Note: the PDK is modified. The flow below ran on ASAP7 with modified .lib files, in which the cells' delays, pin capacitances and power were randomly rescaled. The results are therefore not those of the original ASAP7. The other PDK files (.lef, .gds, wire RC) are unchanged.

`src/rtl/reset_sequencer_if.sv`:
```
// Lock/ready inputs and sequenced reset/status outputs of reset_sequencer.
// The sequencer uses the master modport. The environment and stages use the slave modport.
interface reset_sequencer_if #(
  parameter int unsigned NUM_STAGE = 4
);
  logic                 i_pll_locked;
  logic [NUM_STAGE-1:0] i_stage_ready;
  logic [NUM_STAGE-1:0] o_srst;
  logic                 o_done;
  logic                 o_fault;
  logic [3:0]           o_fault_stage;

  modport master (
    input  i_pll_locked,
    input  i_stage_ready,
    output o_srst,
    output o_done,
    output o_fault,
    output o_fault_stage
  );

  modport slave (
    output i_pll_locked,
    output i_stage_ready,
    input  o_srst,
    input  o_done,
    input  o_fault,
    input  o_fault_stage
  );
endinterface

```
`src/rtl/reset_sequencer.sv`:
```
// Waits for a stable PLL lock, then releases NUM_STAGE resets one at a time in index order.
// Define RESET_SEQ_TIMEOUT_EN to enable the stage-ready timeout and the absorbing FAULT state.
module reset_sequencer #(
  parameter int unsigned          NUM_STAGE      = 4,
  parameter int unsigned          DELAY_CYCLE    = 16,
  parameter int unsigned          TIMEOUT_CYCLE  = 1024,
  parameter logic [NUM_STAGE-1:0] OUT_RST_ACTIVE = '1
) (
  input  logic              i_clk,
  input  logic              i_srst,
  reset_sequencer_if.master bus
);

  localparam int unsigned CNT_MAX = (DELAY_CYCLE > TIMEOUT_CYCLE) ? DELAY_CYCLE : TIMEOUT_CYCLE;
  localparam int unsigned CNT_W   = $clog2(CNT_MAX + 1);
  localparam int unsigned K_W     = (NUM_STAGE > 1) ? $clog2(NUM_STAGE) : 1;

  localparam logic [K_W-1:0]   K_LAST   = K_W'(NUM_STAGE - 1);
  localparam logic [CNT_W-1:0] LOCK_CNT = CNT_W'(DELAY_CYCLE);
  localparam logic [CNT_W-1:0] DLY_LAST = CNT_W'(DELAY_CYCLE - 1);
`ifdef RESET_SEQ_TIMEOUT_EN
  localparam logic [CNT_W-1:0] TO_LAST  = CNT_W'(TIMEOUT_CYCLE - 1);
`endif

  typedef enum logic [2:0] {
    ST_WAIT_LOCK,
    ST_DELAY,
    ST_WAIT_READY,
    ST_DONE,
    ST_FAULT
  } state_e;

  state_e               state_q, state_d;
  logic [CNT_W-1:0]     cnt_q, cnt_d;
  logic [K_W-1:0]       k_q, k_d;
  logic [NUM_STAGE-1:0] srst_q, srst_d;
  logic [NUM_STAGE-1:0] rel_c, rel_d;
  logic                 done_q, done_d;
  logic                 lock_lost_c;
`ifdef RESET_SEQ_TIMEOUT_EN
  logic                 fault_q, fault_d;
  logic [3:0]           fstage_q, fstage_d;
`endif

  // Released mask, recovered from the polarity-applied output register.
  assign rel_c = srst_q ^ OUT_RST_ACTIVE;

  assign lock_lost_c = !bus.i_pll_locked &&
                       (state_q inside {ST_DELAY, ST_WAIT_READY, ST_DONE});

  always_comb begin
    state_d = state_q;
    cnt_d   = cnt_q;
    k_d     = k_q;
    rel_d   = rel_c;
    done_d  = done_q;
`ifdef RESET_SEQ_TIMEOUT_EN
    fault_d  = fault_q;
    fstage_d = fstage_q;
`endif

    // Lock loss outranks any ready or timeout seen in the same cycle.
    if (lock_lost_c) begin
      state_d = ST_WAIT_LOCK;
      cnt_d   = '0;
      k_d     = '0;
      rel_d   = '0;
      done_d  = 1'b0;
    end else begin
      unique case (state_q)
        ST_WAIT_LOCK: begin
          if (!bus.i_pll_locked) begin
            cnt_d = '0;
          end else if (cnt_q == LOCK_CNT) begin
            state_d = ST_DELAY;
            cnt_d   = '0;
            k_d     = '0;
          end else begin
            cnt_d = cnt_q + CNT_W'(1);
          end
        end

        ST_DELAY: begin
          if (cnt_q == DLY_LAST) begin
            rel_d[k_q] = 1'b1;
            state_d    = ST_WAIT_READY;
            cnt_d      = '0;
          end else begin
            cnt_d = cnt_q + CNT_W'(1);
          end
        end

        ST_WAIT_READY: begin
          if (bus.i_stage_ready[k_q]) begin
            cnt_d = '0;
            if (k_q == K_LAST) begin
              state_d = ST_DONE;
              done_d  = 1'b1;
            end else begin
              k_d     = k_q + K_W'(1);
              state_d = ST_DELAY;
            end
          end
`ifdef RESET_SEQ_TIMEOUT_EN
          else if (cnt_q == TO_LAST) begin
            state_d  = ST_FAULT;
            fault_d  = 1'b1;
            fstage_d = 4'(k_q);
            rel_d    = '0;
            cnt_d    = '0;
          end else begin
            cnt_d = cnt_q + CNT_W'(1);
          end
`endif
        end

        ST_DONE:  ;
        ST_FAULT: rel_d = '0;
        default:  state_d = ST_WAIT_LOCK;
      endcase
    end

    srst_d = rel_d ^ OUT_RST_ACTIVE;
  end

  // Synchronous reset returns everything to WAIT_LOCK with all stages held.
  always_ff @(posedge i_clk) begin
    if (i_srst) begin
      state_q  <= ST_WAIT_LOCK;
      cnt_q    <= '0;
      k_q      <= '0;
      srst_q   <= OUT_RST_ACTIVE;
      done_q   <= 1'b0;
`ifdef RESET_SEQ_TIMEOUT_EN
      fault_q  <= 1'b0;
      fstage_q <= '0;
`endif
    end else begin
      state_q  <= state_d;
      cnt_q    <= cnt_d;
      k_q      <= k_d;
      srst_q   <= srst_d;
      done_q   <= done_d;
`ifdef RESET_SEQ_TIMEOUT_EN
      fault_q  <= fault_d;
      fstage_q <= fstage_d;
`endif
    end
  end

  assign bus.o_srst = srst_q;
  assign bus.o_done = done_q;
`ifdef RESET_SEQ_TIMEOUT_EN
  assign bus.o_fault       = fault_q;
  assign bus.o_fault_stage = fstage_q;
`else
  assign bus.o_fault       = 1'b0;
  assign bus.o_fault_stage = 4'd0;
`endif

endmodule

```
`src/flat_wrapper.sv`:
```
// flat-port wrapper written by rule: the top's interface ports become plain ports
module reset_sequencer_flat 
#(
  parameter int unsigned          NUM_STAGE      = 4,
  parameter int unsigned          DELAY_CYCLE    = 16,
  parameter int unsigned          TIMEOUT_CYCLE  = 1024,
  parameter logic [NUM_STAGE-1:0] OUT_RST_ACTIVE = '1
)
  (i_clk, i_srst, bus_i_pll_locked, bus_i_stage_ready, bus_o_srst, bus_o_done, bus_o_fault, bus_o_fault_stage);
  reset_sequencer_if #(.NUM_STAGE(NUM_STAGE)) bus_i ();
  input  logic i_clk;
  input  logic i_srst;
  input wire logic [$bits(bus_i.i_pll_locked)-1:0] bus_i_pll_locked;
  input wire logic [$bits(bus_i.i_stage_ready)-1:0] bus_i_stage_ready;
  output wire logic [$bits(bus_i.o_srst)-1:0] bus_o_srst;
  output wire logic [$bits(bus_i.o_done)-1:0] bus_o_done;
  output wire logic [$bits(bus_i.o_fault)-1:0] bus_o_fault;
  output wire logic [$bits(bus_i.o_fault_stage)-1:0] bus_o_fault_stage;
  assign bus_i.i_pll_locked = bus_i_pll_locked;
  assign bus_i.i_stage_ready = bus_i_stage_ready;
  assign bus_o_srst = bus_i.o_srst;
  assign bus_o_done = bus_i.o_done;
  assign bus_o_fault = bus_i.o_fault;
  assign bus_o_fault_stage = bus_i.o_fault_stage;
  reset_sequencer #(.NUM_STAGE(NUM_STAGE), .DELAY_CYCLE(DELAY_CYCLE), .TIMEOUT_CYCLE(TIMEOUT_CYCLE), .OUT_RST_ACTIVE(OUT_RST_ACTIVE)) u_core (.i_clk(i_clk), .i_srst(i_srst), .bus(bus_i));
endmodule
```
`config.mk`:
```
export PLATFORM = asap7
export DESIGN_NAME = reset_sequencer_flat
export DESIGN_NICKNAME = d
export VERILOG_FILES = /design/src/rtl/reset_sequencer_if.sv /design/src/rtl/reset_sequencer.sv /design/src/flat_wrapper.sv
export SDC_FILE = /design/constraint.sdc
export NUM_CORES = 1
export LEC_CHECK = 0
export BC_NLDM_LIB_FILES = /design/modified/asap7sc7p5t_AO_RVT_FF_nldm_211120.lib /design/modified/asap7sc7p5t_INVBUF_RVT_FF_nldm_220122.lib /design/modified/asap7sc7p5t_OA_RVT_FF_nldm_211120.lib /design/modified/asap7sc7p5t_SIMPLE_RVT_FF_nldm_211120.lib /design/modified/asap7sc7p5t_SEQ_RVT_FF_nldm_220123.lib
export CAP_MARGIN = 30
export CORE_MARGIN = 1
export CORE_UTILIZATION = 55
export CORNER = BC
export CTS_CLUSTER_DIAMETER = 8
export DETAILED_ROUTE_END_ITERATION = 12
export DONT_BUFFER_PORTS = 1
export GPL_ROUTABILITY_DRIVEN = 0
export PLACE_DENSITY = 0.83
export SLEW_MARGIN = 0
export SYNTH_ARGS = -nofsm -noshare
export SYNTH_HDL_FRONTEND = slang
export SYNTH_SLANG_ARGS = --single-unit
```
`constraint.sdc`:
```
# times in ps, capacitances in fF
create_clock -name i_clk -period 700 [get_ports i_clk]
set_clock_uncertainty 20 [all_clocks]
set_input_delay 70 -clock i_clk [delete_from_list [all_inputs] [get_ports i_clk]]
set_output_delay 70 -clock i_clk [all_outputs]
set_load 0.5 [all_outputs]
```
`asap7_excerpts/config.mk`:
```
# Excerpt of asap7/config.mk
# A value set with ?= is a default, which the design's own settings replace.
export DONT_USE_CELLS          = *x1p*_ASAP7* *xp*_ASAP7*
export DONT_USE_CELLS          += SDF* ICG*
export PLACE_DENSITY ?= 0.60
export MIN_ROUTING_LAYER       ?= M2
export MIN_CLK_ROUTING_LAYER   ?= M4
export MAX_ROUTING_LAYER       ?= M7
```
`asap7_excerpts/tech.lef`:
```
# Excerpt of asap7/lef/asap7_tech_1x_201209.lef
LAYER M1
  TYPE ROUTING ;
  DIRECTION VERTICAL ;
  PITCH 0.036 ;
  WIDTH 0.018 ;
END M1
LAYER M2
  TYPE ROUTING ;
  DIRECTION HORIZONTAL ;
  WIDTH 0.018 ;
  PITCH 0.045 0.036 ;
END M2
LAYER M3
  TYPE ROUTING ;
  DIRECTION VERTICAL ;
  PITCH 0.036 ;
  WIDTH 0.018 ;
END M3
LAYER M4
  TYPE ROUTING ;
  DIRECTION HORIZONTAL ;
  PITCH 0.048 ;
  WIDTH 0.024 ;
END M4
LAYER M5
  TYPE ROUTING ;
  DIRECTION VERTICAL ;
  PITCH 0.048 ;
  WIDTH 0.024 ;
END M5
LAYER M6
  TYPE ROUTING ;
  DIRECTION HORIZONTAL ;
  PITCH 0.064 ;
  WIDTH 0.032 ;
END M6
LAYER M7
  TYPE ROUTING ;
  DIRECTION VERTICAL ;
  PITCH 0.064 ;
  WIDTH 0.032 ;
  TYPE ROUTING ;
  DIRECTION VERTICAL ;
END M7
# Excerpt of asap7/lef/asap7sc7p5t_28_R_1x_220121a.lef
SITE asap7sc7p5t
  CLASS CORE ;
  SIZE 0.054 BY 0.270 ;
END asap7sc7p5t
```
`asap7_excerpts/setRC.tcl`:
```
# Excerpt of asap7/setRC.tcl
# kohm/um and fF/um, for estimates until the routed wires are extracted.
set_layer_rc -layer M2 -resistance 4.62311E-02 -capacitance 1.84542E-01
set_layer_rc -layer M3 -resistance 3.63251E-02 -capacitance 1.53955E-01
set_layer_rc -layer M4 -resistance 2.03083E-02 -capacitance 1.89434E-01
set_layer_rc -layer M5 -resistance 1.93005E-02 -capacitance 1.71593E-01
set_layer_rc -layer M6 -resistance 1.18619E-02 -capacitance 1.76146E-01
set_layer_rc -layer M7 -resistance 1.25311E-02 -capacitance 1.47030E-01
set_wire_rc -signal -resistance 3.23151E-02 -capacitance 1.73323E-01
set_wire_rc -clock -resistance 5.13971E-02 -capacitance 1.44549E-01
```
`asap7_excerpts/modified/cells.lib`:
```
/* modified .lib (not the original values) */
/* An excerpt, not the whole library; the values are the modified ones that the flow read. It holds,
   for a selection of cell families, the type with the most total area after synthesis of the first
   run. Some cells of the worst setup path after layout of the first run are included. Delay tables
   are given for some arcs of that path, cut to the rows and columns near its slews and loads. Where
   several tables fit an arc's edges, the slowest sets its delay; tables that set no delay on this
   path are left out. The other tables are samples, cut to their first index points. Units and
   nominal conditions, the same in each file, are given once. Everything else is left out. */
/* /design/modified/asap7sc7p5t_AO_RVT_FF_nldm_211120.lib (modified) */
library (asap7sc7p5t_AO_RVT_FF_nldm_211120) {
  delay_model : table_lookup;
  capacitive_load_unit (1,ff);
  leakage_power_unit : "1pW";
  time_unit : "1ps";
  voltage_unit : "1V";
  nom_voltage : 0.77;
  lu_table_template (delay_template_7x7_x1) {
    variable_1 : input_net_transition;
    variable_2 : total_output_net_capacitance;
  }
  cell (AO21x1_ASAP7_75t_R) {
    area : 0.08748;
    leakage_power () {
      value : 140.246;
    }
    pin (Y) {
      direction : output;
      function : "(A1 * A2) + (B)";
      max_capacitance : 46.08;
      timing () {
        related_pin : "A1";
        timing_sense : positive_unate;
        timing_type : combinational;
        cell_fall (delay_template_7x7_x1) {
          index_1 ("40, 80");
          index_2 ("2.88, 5.76");
          values ( \
            "33.3365, 41.4393", \
            "40.3684, 48.6045" \
          );
        }
      }
    }
    pin (A1) {
      direction : input;
      capacitance : 0.458806;
    }
    pin (A2) {
      direction : input;
      capacitance : 0.469288;
    }
    pin (B) {
      direction : input;
      capacitance : 0.469503;
    }
  }
  cell (AO22x2_ASAP7_75t_R) {
    area : 0.1458;
    pin (Y) {
      direction : output;
      function : "(A1 * A2) + (B1 * B2)";
      max_capacitance : 92.16;
      timing () {
        related_pin : "A1";
        timing_sense : positive_unate;
        timing_type : combinational;
        when : "(A2 * !B1 * B2)";
        cell_fall (delay_template_7x7_x1) {
          index_1 ("20, 40");
          index_2 ("1.44, 2.88");
          values ( \
            "26.3203, 29.2106", \
            "30.8906, 33.8629" \
          );
        }
      }
    }
    pin (A1) {
      direction : input;
      capacitance : 0.423801;
    }
    pin (A2) {
      direction : input;
      capacitance : 0.460608;
    }
    pin (B1) {
      direction : input;
      capacitance : 0.450942;
    }
    pin (B2) {
      direction : input;
      capacitance : 0.480087;
    }
  }
}
/* /design/modified/asap7sc7p5t_INVBUF_RVT_FF_nldm_220122.lib (modified) */
library (asap7sc7p5t_INVBUF_RVT_FF_nldm_211120) {
  lu_table_template (delay_template_7x7_x1) {
    variable_1 : input_net_transition;
    variable_2 : total_output_net_capacitance;
  }
  cell (BUFx2_ASAP7_75t_R) {
    area : 0.0729;
    leakage_power () {
      value : 173.087;
    }
    pin (Y) {
      direction : output;
      function : "A";
      max_capacitance : 92.16;
      timing () {
        related_pin : "A";
        timing_sense : positive_unate;
        timing_type : combinational;
        cell_rise (delay_template_7x7_x1) {
          index_1 ("5, 10, 20");
          index_2 ("1.44, 2.88");
          values ( \
            "13.3463, 15.7516", \
            "14.95, 17.3492", \
            "17.792, 20.1762" \
          );
        }
      }
    }
    pin (A) {
      direction : input;
      capacitance : 0.542419;
    }
  }
  cell (INVx1_ASAP7_75t_R) {
    area : 0.04374;
    leakage_power () {
      value : 88.0637;
    }
    pin (Y) {
      direction : output;
      function : "!A";
      max_capacitance : 46.08;
      timing () {
        related_pin : "A";
        timing_sense : negative_unate;
        timing_type : combinational;
        cell_rise (delay_template_7x7_x1) {
          index_1 ("5, 10");
          index_2 ("0.72, 1.44, 2.88");
          values ( \
            "4.83918, 6.67921, 10.2823", \
            "6.21629, 8.24607, 11.8329" \
          );
        }
      }
    }
    pin (A) {
      direction : input;
      capacitance : 0.492276;
    }
  }
}
/* /design/modified/asap7sc7p5t_OA_RVT_FF_nldm_211120.lib (modified) */
library (asap7sc7p5t_OA_RVT_FF_nldm_211120) {
  lu_table_template (delay_template_7x7_x1) {
    variable_1 : input_net_transition;
    variable_2 : total_output_net_capacitance;
  }
  cell (OAI21x1_ASAP7_75t_R) {
    area : 0.11664;
    leakage_power () {
      value : 242.673;
    }
    pin (Y) {
      direction : output;
      function : "(!A1 * !A2) + (!B)";
      max_capacitance : 46.08;
      timing () {
        related_pin : "A1";
        timing_sense : negative_unate;
        timing_type : combinational;
        cell_rise (delay_template_7x7_x1) {
          index_1 ("5, 10");
          index_2 ("0.72, 1.44");
          values ( \
            "6.55673, 8.20443", \
            "7.85139, 9.47324" \
          );
        }
      }
    }
    pin (A1) {
      direction : input;
      capacitance : 0.929407;
    }
    pin (A2) {
      direction : input;
      capacitance : 0.80919;
    }
    pin (B) {
      direction : input;
      capacitance : 1.03417;
    }
  }
}
/* /design/modified/asap7sc7p5t_SIMPLE_RVT_FF_nldm_211120.lib (modified) */
library (asap7sc7p5t_SIMPLE_RVT_FF_nldm_250407) {
  lu_table_template (delay_template_7x7) {
    variable_1 : input_net_transition;
    variable_2 : total_output_net_capacitance;
  }
  power_lut_template (power_template_7x7) {
    variable_1 : input_transition_time;
    variable_2 : total_output_net_capacitance;
  }
  cell (AND4x1_ASAP7_75t_R) {
    area : 0.10206;
    cell_leakage_power : 85.1886;
    leakage_power () {
      value : 85.1886;
    }
    pin (Y) {
      direction : output;
      function : "(A * B * C * D)";
      max_capacitance : 46.08;
      timing () {
        related_pin : "A";
        timing_sense : positive_unate;
        timing_type : combinational;
        cell_rise (delay_template_7x7) {
          index_1 ("5, 10, 20");
          index_2 ("0.72, 1.44, 2.88");
          values ( \
            "15.4178, 17.7549, 21.678", \
            "16.3554, 18.6915, 22.6048", \
            "18.4543, 20.7797, 24.6813" \
          );
        }
      }
      internal_power () {
        related_pin : "D";
        rise_power (power_template_7x7) {
          index_1 ("5, 10");
          index_2 ("0.72, 1.44, 2.88");
          values ( \
            "0.254454, 0.259274, 0.267227", \
            "0.247914, 0.252642, 0.260274" \
          );
        }
      }
    }
    pin (A) {
      direction : input;
      capacitance : 0.572103;
    }
    pin (B) {
      direction : input;
      capacitance : 0.534057;
    }
    pin (C) {
      direction : input;
      capacitance : 0.532537;
    }
    pin (D) {
      direction : input;
      capacitance : 0.548149;
    }
  }
  cell (MAJx2_ASAP7_75t_R) {
    area : 0.13122;
    cell_leakage_power : 332.281;
    leakage_power () {
      value : 332.281;
    }
    pin (Y) {
      direction : output;
      function : "(A * B) + (A * C) + (B * C)";
      max_capacitance : 92.16;
      timing () {
        related_pin : "A";
        timing_sense : positive_unate;
        timing_type : combinational;
        cell_rise (delay_template_7x7) {
          index_1 ("5, 10, 20");
          index_2 ("1.44, 2.88");
          values ( \
            "20.2624, 23.3973", \
            "22.0235, 25.1535", \
            "25.507, 28.6278" \
          );
        }
      }
    }
    pin (A) {
      direction : input;
      capacitance : 0.541273;
    }
    pin (B) {
      direction : input;
      capacitance : 1.02557;
    }
    pin (C) {
      direction : input;
      capacitance : 0.883189;
    }
  }
  cell (NAND2x1_ASAP7_75t_R) {
    area : 0.08748;
    cell_leakage_power : 196.431;
    leakage_power () {
      value : 196.431;
    }
    pin (Y) {
      direction : output;
      function : "(!A) + (!B)";
      max_capacitance : 46.08;
      timing () {
        related_pin : "A";
        timing_sense : negative_unate;
        timing_type : combinational;
        cell_rise (delay_template_7x7) {
          index_1 ("5, 10, 20");
          index_2 ("0.72, 1.44");
          values ( \
            "7.057, 8.87905", \
            "8.54852, 10.3815", \
            "11.1878, 13.3687" \
          );
        }
      }
    }
    pin (A) {
      direction : input;
      capacitance : 0.841604;
    }
    pin (B) {
      direction : input;
      capacitance : 0.842829;
    }
  }
  cell (NOR2x1_ASAP7_75t_R) {
    area : 0.08748;
    cell_leakage_power : 80.7363;
    leakage_power () {
      value : 80.7363;
    }
    pin (Y) {
      direction : output;
      function : "(!A * !B)";
      max_capacitance : 46.08;
      timing () {
        related_pin : "A";
        timing_sense : negative_unate;
        timing_type : combinational;
        cell_rise (delay_template_7x7) {
          index_1 ("5, 10, 20");
          index_2 ("0.72, 1.44, 2.88");
          values ( \
            "5.49154, 7.02048, 10.0109", \
            "6.47794, 8.05568, 11.061", \
            "7.74874, 9.62984, 12.9693" \
          );
        }
      }
    }
    pin (A) {
      direction : input;
      capacitance : 0.773502;
    }
    pin (B) {
      direction : input;
      capacitance : 0.783975;
    }
  }
  cell (OR3x1_ASAP7_75t_R) {
    area : 0.08748;
    cell_leakage_power : 115.035;
    leakage_power () {
      value : 115.035;
    }
    pin (Y) {
      direction : output;
      function : "(A) + (B) + (C)";
      max_capacitance : 46.08;
      internal_power () {
        related_pin : "C";
        rise_power (power_template_7x7) {
          index_1 ("5, 10, 20");
          index_2 ("0.72, 1.44");
          values ( \
            "0.183309, 0.189307", \
            "0.178745, 0.183515", \
            "0.174465, 0.17873" \
          );
        }
      }
    }
    pin (A) {
      direction : input;
      capacitance : 0.653695;
    }
    pin (B) {
      direction : input;
      capacitance : 0.613187;
    }
    pin (C) {
      direction : input;
      capacitance : 0.646268;
    }
  }
  cell (OR4x2_ASAP7_75t_R) {
    area : 0.11664;
    pin (Y) {
      direction : output;
      function : "(A) + (B) + (C) + (D)";
      max_capacitance : 92.16;
      timing () {
        related_pin : "A";
        timing_sense : positive_unate;
        timing_type : combinational;
        cell_fall (delay_template_7x7) {
          index_1 ("40, 80");
          index_2 ("2.88, 5.76, 11.52");
          values ( \
            "55.0196, 62.1044, 73.788", \
            "67.1025, 74.3039, 86.2044" \
          );
        }
      }
    }
    pin (A) {
      direction : input;
      capacitance : 0.656953;
    }
    pin (B) {
      direction : input;
      capacitance : 0.61397;
    }
    pin (C) {
      direction : input;
      capacitance : 0.611683;
    }
    pin (D) {
      direction : input;
      capacitance : 0.629715;
    }
  }
  cell (OR5x1_ASAP7_75t_R) {
    area : 0.11664;
    pin (Y) {
      direction : output;
      function : "(A) + (B) + (C) + (D) + (E)";
      max_capacitance : 46.08;
      timing () {
        related_pin : "E";
        timing_sense : positive_unate;
        timing_type : combinational;
        cell_fall (delay_template_7x7) {
          index_1 ("10, 20, 40");
          index_2 ("5.76, 11.52");
          values ( \
            "66.8686, 86.9048", \
            "68.8229, 88.86", \
            "72.1269, 92.1747" \
          );
        }
      }
    }
    pin (A) {
      direction : input;
      capacitance : 0.56734;
    }
    pin (B) {
      direction : input;
      capacitance : 0.522478;
    }
    pin (C) {
      direction : input;
      capacitance : 0.520474;
    }
    pin (D) {
      direction : input;
      capacitance : 0.52088;
    }
    pin (E) {
      direction : input;
      capacitance : 0.561649;
    }
  }
  cell (TIELOx1_ASAP7_75t_R) {
    area : 0.04374;
    cell_leakage_power : 3.92421;
    leakage_power () {
      value : 3.92421;
    }
    pin (L) {
      direction : output;
      function : "0";
    }
  }
}
/* /design/modified/asap7sc7p5t_SEQ_RVT_FF_nldm_220123.lib (modified) */
library (asap7sc7p5t_SEQ_RVT_FF_nldm_220123) {
  lu_table_template (delay_template_7x7) {
    variable_1 : input_net_transition;
    variable_2 : total_output_net_capacitance;
  }
  power_lut_template (passive_power_template_7x1) {
    variable_1 : input_transition_time;
  }
  cell (DFFHQNx1_ASAP7_75t_R) {
    area : 0.2916;
    leakage_power () {
      value : 220.019;
    }
    pin (QN) {
      direction : output;
      function : "IQN";
      max_capacitance : 46.08;
      timing () {
        related_pin : "CLK";
        timing_sense : non_unate;
        timing_type : rising_edge;
        cell_fall (delay_template_7x7) {
          index_1 ("20, 40");
          index_2 ("1.44, 2.88, 5.76");
          values ( \
            "56.4467, 64.5849, 77.0802", \
            "61.9756, 70.112, 82.607" \
          );
        }
      }
    }
    pin (CLK) {
      direction : input;
      capacitance : 0.563771;
      internal_power () {
        when : "(!D * !QN)";
        fall_power (passive_power_template_7x1) {
          index_1 ("5, 10, 20");
          values ( \
            "0.430663, 0.427187, 0.424093" \
          );
        }
      }
    }
    pin (D) {
      direction : input;
      capacitance : 0.671058;
    }
    ff (IQN,IQNN) {
      clocked_on : "CLK";
      next_state : "!D";
    }
  }
}
```
# results with the modified .lib
# After elaboration in Yosys (flattened, before gate mapping)
# Cells that the tools add are included.
[word_totals] wordCells=61 ff_bits=21 output_inout_bits=10
[op_classes] magnitude_cmp=2 n_bitwise=4 mux=23 reduce_logical=13 n_eq_ne=12 addsub=2
[op_table] operator="$mux W11" n=4
[op_table] operator="$pmux W11 S3" n=1
[op_table] operator="$mux W3" n=4
[op_table] operator="$pmux W3 S4" n=1
[op_table] operator="$add A11 B1 Y11 const B" n=1
[op_table] operator="$eq A11 B4 Y1 const B" n=1
[op_table] operator="$eq A11 B5 Y1 const B" n=1
[op_table] operator="$mux W2" n=5
[op_table] operator="$reduce_and A5 Y1" n=2
[op_table] operator="$mux W4" n=2
[op_table] operator="$ne A2 B2 Y1 const B" n=4
[op_table] operator="$not A4 Y4" n=2
[op_table] operator="$pmux W4 S2" n=1
[op_table] operator="$eq A3 B2 Y1 const B" n=2
[op_table] operator="$reduce_bool A3 Y1" n=2
[op_table] operator="$or A4 B4 Y4" n=1
[op_table] operator="$pmux W2 S2" n=1
[op_table] operator="$reduce_or A2 Y1" n=2
[op_table] operator="$eq A3 B1 Y1 const B" n=1
[op_table] operator="$eq A3 B3 Y1 const B" n=1
[op_table] operator="$logic_not A3 Y1" n=1
[op_table] operator="$lt A2 B3 Y1 const B" n=1
[op_table] operator="$reduce_and A3 Y1" n=1
[op_table] operator="$add A2 B1 Y2 const B" n=1
[op_table] operator="other kinds (11)" n=13

# Longest topological paths before layout
# Gate-level depths: netlist of the first run.
[logic_depth] word_depth=9 mapped_depth=8

# Worst setup path after synthesis of the first run
# OpenSTA, ideal clock, no wires.
[synth_timing] kind="flip-flop to flip-flop" start="reg u_core.cnt_q[1]" end="reg u_core.cnt_q[5]" arrival_time_ps=247.7 setup_ps=8.0 setup_slack_ps=424.3 t_required_ps=672.0 stages_incl_launch_ff=7 cell_sequence="DFFHQNx1 OR4x2 OR5x1 BUFx3 AO32x1 AO32x1 BUFx3"
[synth_between] elab_chain_len=4 elab_cells_between_ends=7
[synth_rtl] item="start: declaration" line_no="reset_sequencer.sv:34" source="logic [CNT_W-1:0] cnt_q, cnt_d;"
[synth_rtl] item="start signal: assignment" line_no="reset_sequencer.sv:140" source="cnt_q <= cnt_d;"
[synth_rtl] item="$add A11 B1 Y11 / $eq A11 B5 Y1 (equally long branches)" line_no="reset_sequencer.sv:79, reset_sequencer.sv:89, reset_sequencer.sv:74"
[synth_rtl] item="$mux W11" line_no="reset_sequencer.sv:74" source="end else if (cnt_q == LOCK_CNT) begin"
[synth_rtl] item="$mux W11" line_no="reset_sequencer.sv:72" source="if (!bus.i_pll_locked) begin"
[synth_rtl] item="$pmux W11 S3 (*)" line_no="reset_sequencer.sv:70" source="unique case (state_q)"
# Every way passes the cells marked *; elsewhere a longest branch is shown, timed or not.
# A chain may end at the register's enable or synchronous reset.

# Worst setup path in the final report of the first run
[layout_timing] start="reg u_core.cnt_q[1]" end="reg u_core.cnt_q[10]"
# Same word-level chain as after synthesis.

# Cells and area after synthesis of the first run, for the excerpt's cell types
[synth_cells_by_type] cell_type="DFFHQNx1" n=20 total_area_um2=5.832
[synth_cells_by_type] cell_type="AND4x1" n=10 total_area_um2=1.021
[synth_cells_by_type] cell_type="OR3x1" n=11 total_area_um2=0.962
[synth_cells_by_type] cell_type="BUFx2" n=13 total_area_um2=0.948
[synth_cells_by_type] cell_type="INVx1" n=20 total_area_um2=0.875
[synth_cells_by_type] cell_type="OAI21x1" n=7 total_area_um2=0.816
[synth_cells_by_type] cell_type="AO21x1" n=9 total_area_um2=0.787
[synth_cells_by_type] cell_type="NAND2x1" n=7 total_area_um2=0.612
[synth_cells_by_type] cell_type="OR4x2" n=2 total_area_um2=0.233
[synth_cells_by_type] cell_type="OR5x1" n=2 total_area_um2=0.233
[synth_cells_by_type] cell_type="NOR2x1" n=2 total_area_um2=0.175
[synth_cells_by_type] cell_type="AO22x2" n=1 total_area_um2=0.146
[synth_cells_by_type] cell_type="MAJx2" n=1 total_area_um2=0.131
[synth_cells_by_type] cell_type="TIELOx1" n=1 total_area_um2=0.044
[synth_cells_by_type] cell_type="other types (19)" n=46 total_area_um2=5.497
[synth_cells_by_type] cell_type="all cells" n=152 total_area_um2=18.312

# Slew, load and delay along the final worst setup path of the first run
# Extracted parasitics: loads include the wires, and delays are computed at the effective capacitance, not at the whole load.
[layout_path_start] kind="flip-flop to flip-flop" launch_clock_arrival_ps=36.8
[layout_path_arcs] cell_type="DFFHQNx1" arc="CLK->QN" edges="rise->fall" wire_delay_in_ps=0.0 input_transition_ps=28.1 fanout=7 load_fF=4.88 arc_delay_ps=75.3
[layout_path_arcs] cell_type="OR4x2" arc="A->Y" edges="fall->fall" wire_delay_in_ps=0.4 input_transition_ps=50.5 fanout=6 load_fF=4.18 arc_delay_ps=61.2
[layout_path_arcs] cell_type="OR5x1" arc="E->Y" edges="fall->fall" wire_delay_in_ps=0.5 input_transition_ps=27.8 fanout=9 load_fF=5.86 arc_delay_ps=70.3
[layout_path_arcs] cell_type="AO21x1" arc="A1->Y" edges="fall->fall" wire_delay_in_ps=0.3 input_transition_ps=52.5 fanout=7 load_fF=4.27 arc_delay_ps=39.3
[layout_path_arcs] cell_type="AO22x2" arc="A1->Y" edges="fall->fall" wire_delay_in_ps=0.1 input_transition_ps=30.6 fanout=1 load_fF=0.77 arc_delay_ps=27.4
[layout_path_end] arrival_time_ps=311.6 t_required_ps=721.1 setup_slack_ps=409.6

# results with the modified .lib
==> results_dict.tcl, run 1 <==
set metrics [dict create \
    htreeDepth 1 \
    grt_max_degree 22 \
    first_global_vias 1212 \
    m3_length_um 157 \
    grt_first_pass_wirelength_um 543 \
    clk_latency_ps 37 \
    ys_warn_count 1 \
    cp.required_ps 721 \
    syn2layout_area_growth_pct 3.35 \
    row_count 21 \
    worstMarginPinSlew_ps 128 \
    critPathLaunchType "register" \
    avgSynthCellArea_um2 0.120 \
    vias 1319 \
    clock-root-buffer "BUFx2" \
    netlist-cell-type-count 33 \
    cellLeakagePower_nw 19.8 \
    cts_hold_buf 0 \
    pre_cts_ws_ps 406 \
    setup_viol 0 \
    syn_inst 152 \
    cts_buffers 3 \
    nets 153 \
    syn_area_um2 18.3 \
    fp.dieH_um 7.77 \
    cts.sink_count 20 \
    fin_crit_sh_pct 41.5 \
    io_pins 17 \
    tns_ps 0 \
    cp_max_fo 9 \
    cts_setup_buffers 0 \
    overflow 0 \
    grt_usage_pct 7.16 \
    cp-end-kind "register" \
    p_per_area_mw_per_mm2 2600 \
    port-buffer-count 0 \
    cp.arrival_ps 312 \
    wl_um 329 \
    drive_above_1_share_pct 20.7 \
    core_um2 32.5 \
    firstDrtPassIters 2 \
    fmaxAchievable_ghz 3.44 \
    routedWlPerCell_um 1.76 \
    status "finished, final reports clean" \
    rsz0062_at_grt "no" \
    synth-seq-area-share_pct 31.8 \
    ys_seq_elements 20 \
    period_needed_ps 290 \
    fin_ws_ps 410 \
    initialDrtViolationCount 50 \
    cts_tree "done" \
    die_area_um2 60.4 \
    crit_type "reg2reg" \
    drv_cap 0 \
    start_util_pct 56.4 \
    clk_pin_slew_ps 28 \
    final_cell_mix "INVx1, DFFHQNx1, OR3x1" \
    clockBufferDepth 2 \
    die_w_um 7.77 \
    hp-class "in2reg" \
    slew_headroom_pct 60.0 \
    diodes 0 \
    route.m4.wl_um 39 \
    drc 0 \
    peakVddDrop_v 0.00166 \
    drv_slew 0 \
    hpwlAfterDp_um 249 \
    m2Wirelength_um 116 \
    ant_nets 0 \
    vias_per_cell 7.05 \
    hold_violations 0 \
    cts.repair.resized 0 \
]
area by class of cell:
type	count	area, µm²
tie	5	0.219
fill	180	13.5
sequential	20	5.83
tap	42	1.22
inverter	20	0.875
multi-input combinational	96	10.4
clock buffer	4	0.335
per-layer routing:
metal | up-vias | part of all wire [%] | GRT usage (%)
M1 | 525 | - | -
M2 | 673 | 35 | 16.1
M3 | 106 | 48 | 13.6
M4 | 15 | 12 | 1.75
M5 | 0 | 4.9 | 3.56
M6 | 0 | 0 | 0
M7 | - | 0 | 0
critical path, stage by stage, from the launching register on:
cell and delay [ps]:
DFFHQNx1 75, OR4x2 61, OR5x1 70, AO21x1 39
AO22x2 27
where the power goes:
group | switching, W | total (W) | internal (W)
Sequential | 0.000000358 | 0.0000257 | 0.0000254
Clock | 0.0000146 | 0.0000198 | 0.00000520
Combinational | 0.00000252 | 0.00000369 | 0.00000115
state kept, by name, summed over array words and instances, names as in the netlist:
register and flops:
u_core.bus.o_done 1, u_core.bus.o_srst 4, u_core.cnt_q 11, u_core.k_q 2
u_core.state_q 2
cell usage after synthesis:
master / number / share of area [%]
OR3x1: 11 / 5.3
AND2x2: 8 / 3.8
AO22x2: 1 / 0.80
OA31x2: 1 / 1.2
NAND3x1: 1 / 0.88
OR2x2: 4 / 1.9
BUFx2: 13 / 5.2
BUFx3: 2 / 0.96
NOR3x1: 1 / 0.88
OA33x2: 1 / 0.80
AND5x1: 5 / 3.2
TIELOx1: 1 / 0.24
OR3x4: 2 / 1.4
AO221x1: 1 / 0.80
AOI211x1: 3 / 2.9
OR5x1: 2 / 1.3
AND3x1: 3 / 1.4
NAND2x1: 7 / 3.3
AO21x1: 9 / 4.3
OR4x2: 2 / 1.3
OR4x1: 1 / 0.56
AO32x1: 3 / 1.9
AOI21x1: 3 / 1.9
OA211x2: 4 / 2.5
NOR2x1: 2 / 0.96
MAJx2: 1 / 0.72
AO211x2: 1 / 1.3
OR3x2: 1 / 0.56
INVx1: 20 / 4.8
DFFHQNx1: 20 / 32
AOI221x1: 1 / 1.1
OAI21x1: 7 / 4.5
AND4x1: 10 / 5.6
stage by stage:
step	instances	power (W)	cell area, µm²	utilization, %	hold slack (ps)
6_report	187	0.0000492	18.9	58.3	25.9
5_1_grt	187	0.0000508	18.9	58.3	24.2
4_1_cts	187	0.0000492	18.9	58.3	25.4
3_5_place_dp	183	0.0000303	18.6	57.3	29.7
3_3_place_gp	183	0.0000302	18.6	57.3	27.7
2_1_floorplan	156	0.0000303	18.5	-	26.2
worst paths after layout:
kind                                                startpoint                              to  slack (ps)  cells after the start
worst max-delay path              u_core.cnt_q[1]$_SDFFE_PP0P_   u_core.cnt_q[10]$_SDFFE_PP0P_         410                      4
worst min-delay path                          bus_i_pll_locked  u_core.state_q[0]$_SDFFE_PP0P_          26                      3
worst min register to register  u_core.bus.o_done$_SDFFE_PP0P_  u_core.bus.o_done$_SDFFE_PP0P_          31                      1
worst max register to register    u_core.cnt_q[1]$_SDFFE_PP0P_   u_core.cnt_q[10]$_SDFFE_PP0P_         410                      4
cells by family (layout without fill, tap and decap cells):
family / after synthesis / in the layout / synth area share [%]
DFF: 20 / 20 / 31.8
and+or+nand+nor: 60 / 60 / 32.3
other: 1 / 5 / 0.239
AOI/OAI and AO/OA: 35 / 35 / 24.0
adders and majority gates: 1 / 1 / 0.717
buffers and inverters: 35 / 24 / 10.9
No activity file was read; power rests on OpenSTA's default activity.
==> run 2, diff against run 1 <==
Settings changed: ABC_AREA set to 1.
Clock period 700 ps to 280 ps, I/O delays scaled along.
# results with the modified .lib
==> results_dict.tcl, run 2 <==
set metrics [dict create \
    status "finished, final reports clean" \
    netlist-cell-type-count 26 \
    ys_seq_elements 20 \
    drv_cap 0 \
    ant_nets 0 \
    cp_num_cells 8 \
    use_m2_pct 13.2 \
    path_delay_family "flip-flops" \
    critPathLaunchType "register" \
    p_per_area_mw_per_mm2 12000 \
    vias 1298 \
    ff2ff_path_depth 8 \
    fmaxAchievable_ghz 4.14 \
    p_sw_share_pct 51.9 \
    holdCritStartpoint "i_srst" \
    syn_inst 176 \
    yosysMostFrequentCell "NOR2x1" \
    diodes 0 \
    yosys.area.top_type_share_pct 28.7 \
    clkPwrFrac_pct 18.5 \
    cts_buffers 3 \
    synth_ff_type "DFFHQNx1" \
    busiest_layer "M2" \
    firstDrtPassIters 2 \
    core_um2 35.9 \
    clk_latency_ps 36 \
    clockBufferDepth 2 \
    routedWlPerCell_um 1.30 \
    grt_usage_pct 6.04 \
    regMostFlops "u_core.cnt_q" \
    first_global_vias 1270 \
    crit_buf_inv 2 \
    r2r-end "u_core.cnt_q[2]$_SDFFE_PP0P_" \
    cts_tree "done" \
    syn_area_um2 20.3 \
    hold_violations 0 \
    synth.top_cells.by_area "DFFHQNx1, NOR2x1, OAI21x1, NAND2x1, NOR3x1" \
    wl_um 300 \
    p_switching_w 0.000138 \
    cp-end-kind "register" \
    grt_max_degree 15 \
    multi_input_area_um2 12.4 \
    die_w_um 8.08 \
    die_area_um2 65.2 \
    clock-root-buffer "BUFx2" \
    cts_setup_buffers 0 \
    worstSetupStartpoint "u_core.k_q[0]$_SDFFE_PP0P_" \
    initialDrtViolationCount 14 \
    pwr-share-seq_pct 33.4 \
    nets 195 \
    syn2layout_area_growth_pct 9.40 \
    fp.dieH_um 8.08 \
    design_area_um2 22.2 \
    drc 0 \
    p_int_w 0.000128 \
    reg2reg_slack_ps 38 \
    rsz0062_at_grt "no" \
    cp.arrival_ps 247 \
    crit_type "reg2reg" \
    cp.required_ps 285 \
    grtUsagem3_pct 12.1 \
    tns_ps 0 \
    yosysTopAreaCell "DFFHQNx1" \
    drv_slew 0 \
    cts.repair.resized 0 \
    crit_chain "AND2x2 > OAI21x1 > BUFx2 > AND2x2 > OAI21x1 > INVx4 > OAI21x1 > NOR3x1" \
    slowest_stage "DFFHQNx1" \
    io_pins 17 \
    period_needed_ps 242 \
    crit-reg2reg-launch "u_core.k_q[0]$_SDFFE_PP0P_" \
    final_cell_mix "NOR2x1, INVx1, DFFHQNx1" \
    cts.sink_count 20 \
    synth-seq-area-share_pct 28.7 \
    place_area_um2 21.1 \
    timing.hold.ws_ps 2.40 \
    row_count 22 \
    cpMostUsedCell "OAI21x1" \
    cellLeakagePower_nw 25.0 \
    slew_headroom_pct 74.6 \
    postSynth.asyncResetShare_pct 0 \
    overflow 0 \
    grt_first_pass_wirelength_um 516 \
    peakVddDrop_v 0.00413 \
    hold_depth 3 \
    hp-class "in2reg" \
    max_stage_delay_ps 75 \
    final_common_cell "NOR2x1" \
    worstMarginPinSlew_ps 81.4 \
    pre_cts_ws_ps 50.7 \
    port-buffer-count 0 \
    cp_max_fo 14 \
    utilization_pct 61.9 \
    fin_crit_sh_pct 86.4 \
    vias_per_cell 5.62 \
    yosys-top-cells-count "NOR2x1, INVx1, DFFHQNx1" \
    drive_above_1_share_pct 17.6 \
    fill_cells 181 \
    cts_hold_buf 11 \
    hpwlAfterDp_um 239 \
    setup_viol 0 \
    whs_endpoint "u_core.cnt_q[3]$_SDFFE_PP0P_" \
    start_util_pct 56.5 \
    htreeDepth 1 \
    ys_warn_count 1 \
    clk_pin_slew_ps 28 \
    avgSynthCellArea_um2 0.115 \
    final-seq-area_um2 5.83 \
    fin_ws_ps 38.2 \
    p_comb_share_pct 48.1 \
    grt_util_m4_pct 1.64 \
    largest_reg_flops 11 \
]
[run 2: cell types whose count changed after synthesis, sizes merged, moves of 5 or more]
cell   before  now
NOR2        2   50
NOR3        1    7
OAI21       7   15
OR3        14    0
AND4       10    3
AO21        9    1
BUF        15    8
INV        20   28
AND5        5    0
NAND2       7   17
[run 2: worst max path at each step]
stage	endpoint	slack, ps
2_1_floorplan	u_core.cnt_q[1]$_SDFFE_PP0P_	78
3_3_place_gp	u_core.cnt_q[1]$_SDFFE_PP0P_	56
3_5_place_dp	u_core.cnt_q[1]$_SDFFE_PP0P_	51
4_1_cts	u_core.cnt_q[2]$_SDFFE_PP0P_	41
5_1_grt	u_core.cnt_q[1]$_SDFFE_PP0P_	32
6_report	u_core.cnt_q[2]$_SDFFE_PP0P_	38
[run 2: kinds of logic after synthesis]
kind of cell | count (synthesis) | synth area share (%)
AOI/OAI and AO/OA | 24 | 13.9
xor gates and xnor gates | 2 | 1.58
buffers and inverters | 36 | 10.1
DFF | 20 | 28.7
other | 1 | 0.215
and+or+nand+nor | 93 | 45.5
[run 2: final cells by class]
cell class / instances / share of cell area, %
Multi-Input combinational cell: 119 / 55.7
Sequential cell: 20 / 26.2
Timing Repair Buffer: 11 / 3.61
Tap cell: 44 / 5.77
Tie cell: 5 / 0.984
Clock buffer: 4 / 1.51
Inverter: 28 / 6.17
[run 2: stage by stage]
step / cells / power (W)
3_5_place_dp: 216 / 0.000211
5_1_grt: 231 / 0.000277
3_3_place_gp: 216 / 0.000207
2_1_floorplan: 180 / 0.000203
6_report: 231 / 0.000267
4_1_cts: 231 / 0.000267
[run 2: routing by layer]
metal  routed length [µm]  up-vias  share of wire (%)
M7                      0        -                  0
M6                      0        0                  0
M1                      -      555                  -
M4                     22       10                7.3
M5                     10        0                3.3
M3                    140       57                 47
M2                    127      676                 42
[run 2: tightest hold or removal path, delay by kind of cell]
kind | cells | cell delay, ps
AO/OA/AOI/OAI | 1 | 28
AND/OR/NAND/NOR | 1 | 12
buffers and inverters | 1 | 10
[run 2: power groups by stage]
stage	clock [W]	sequential [W]	combinational, W
finish	0.0000492	0.0000891	0.000128
floorplan	0	0.0000866	0.000117
CTS	0.0000498	0.0000892	0.000128
global route	0.0000514	0.0000901	0.000136
detailed placement	0	0.0000918	0.000119
global placement	0	0.0000913	0.000116
==> run 3, diff against run 2 <==
==> constraint.sdc (replaced) <==
# times in ps, capacitances in fF
create_clock -name i_clk -period 280 [get_ports i_clk]
set_clock_uncertainty 20 [all_clocks]
set_input_delay 42 -clock i_clk [delete_from_list [all_inputs] [get_ports i_clk]]
set_output_delay 42 -clock i_clk [all_outputs]
set_load 0.5 [all_outputs]
# results with the modified .lib
==> results_dict.tcl, run 3 (same netlist as run 2, synthesis figures left out) <==
set metrics [dict create \
    clock-root-buffer "BUFx2" \
    rsz0062_at_grt "no" \
    final_common_cell "NOR2x1" \
    grt_first_pass_wirelength_um 500 \
    utilization_pct 59.8 \
    regMostFlops "u_core.cnt_q" \
    cts_tree "done" \
    syn2layout_area_growth_pct 5.81 \
    grt_usage_pct 5.88 \
    status "finished, final reports clean" \
    die_w_um 8.08 \
    initialDrtViolationCount 19 \
    hpwlAfterDp_um 239 \
    fp.dieH_um 8.08 \
    final_cell_mix "NOR2x1, INVx1, DFFHQNx1" \
    critPathLaunchType "register" \
    hp-class "in2reg" \
    cellLeakagePower_nw 23.8 \
    ant_nets 0 \
    design_area_um2 21.5 \
    hold_violations 0 \
    cts_setup_buffers 0 \
    drv_cap 0 \
    p_per_area_mw_per_mm2 12000 \
    drc 0 \
    first_global_vias 1213 \
    place_area_um2 21.1 \
    clk_pin_slew_ps 28 \
    nets 185 \
    cp.required_ps 285 \
    tns_ps 0 \
    cts.sink_count 20 \
    vias 1249 \
    htreeDepth 1 \
    fin_crit_sh_pct 81.2 \
    wl_um 289 \
    drive_above_1_share_pct 13.0 \
    start_util_pct 56.5 \
    clockBufferDepth 2 \
    peakVddDrop_v 0.00435 \
    setup_viol 0 \
    vias_per_cell 5.65 \
    cp.arrival_ps 232 \
    cts_buffers 3 \
    clk_latency_ps 37 \
    row_count 22 \
    core_um2 35.9 \
    port-buffer-count 0 \
    cp_max_fo 14 \
    grt_max_degree 15 \
    drv_slew 0 \
    die_area_um2 65.2 \
    cts_hold_buf 1 \
    crit_type "reg2reg" \
    slew_headroom_pct 74.7 \
    cts.repair.resized 0 \
    io_pins 17 \
    worstMarginPinSlew_ps 80.9 \
    period_needed_ps 227 \
    routedWlPerCell_um 1.31 \
    overflow 0 \
    largest_reg_flops 11 \
    diodes 0 \
    fmaxAchievable_ghz 4.40 \
    firstDrtPassIters 2 \
    cp-end-kind "register" \
]
run 3: changes by cell type in the layout (fill, tap and decap cells not counted), sizes merged:
| cell | previous run | this run |
|---|---|---|
| BUF | 15 | 5 |
run 3: final timing paths:
check | depth (start not counted) | endpoint | start | slack (ps)
setup / recovery | 7 | u_core.cnt_q[2]$_SDFFE_PP0P_ | u_core.k_q[0]$_SDFFE_PP0P_ | 53
hold / removal | 6 | u_core.state_q[0]$_SDFFE_PP0P_ | bus_i_stage_ready[3] | 2
setup reg to reg | 7 | u_core.cnt_q[2]$_SDFFE_PP0P_ | u_core.k_q[0]$_SDFFE_PP0P_ | 53
hold reg to reg | 1 | u_core.bus.o_srst[1]$_SDFF_PP1_ | u_core.bus.o_srst[1]$_SDFF_PP1_ | 25
run 3: area by class of cell:
| type | instances | area (µm²) |
|---|---|---|
| fill | 190 | 14.4 |
| multi-input combinational | 119 | 12.4 |
| tie | 5 | 0.219 |
| clock buffer | 4 | 0.335 |
| tap | 44 | 1.28 |
| sequential | 20 | 5.83 |
| timing repair buffer | 1 | 0.0729 |
| inverter | 28 | 1.37 |
run 3: worst max-delay path, stage by stage, from the launching register on:
cell      delay [ps]
DFFHQNx1          75
AND2x2            21
OAI21x1            9
AND2x2            14
OAI21x1           27
INVx4             18
OAI21x1           17
NOR3x1             9
run 3: stage by stage:
| stage | setup WS (ps) | instances | power (W) | hold slack (ps) |
|---|---|---|---|---|
| floorplan | 77.9 | 180 | 0.000203 | 22.0 |
| global placement | 56.3 | 216 | 0.000207 | 23.4 |
| detailed placement | 50.7 | 216 | 0.000211 | 24.3 |
| CTS | 54.0 | 221 | 0.000258 | 1.96 |
| global route | 45.2 | 221 | 0.000268 | 5.17 |
| finish | 52.7 | 221 | 0.000257 | 2.33 |
run 3: per-layer routing:
metal	track usage [%]	routed length (µm)	vias up
M7	0	0	-
M6	0	0	0
M5	2.38	10	0
M4	1.76	27	10
M3	11.5	132	58
M2	13.0	118	646
M1	-	-	535
run 3: where the power goes:
part           total [W]  leakage [nW]  switching (W)  internal (W)
Sequential     0.0000890          4.56      0.0000144     0.0000746
Clock          0.0000491         0.433      0.0000361     0.0000130
Combinational   0.000119          18.8      0.0000839     0.0000348
Total           0.000257          23.8       0.000134      0.000122
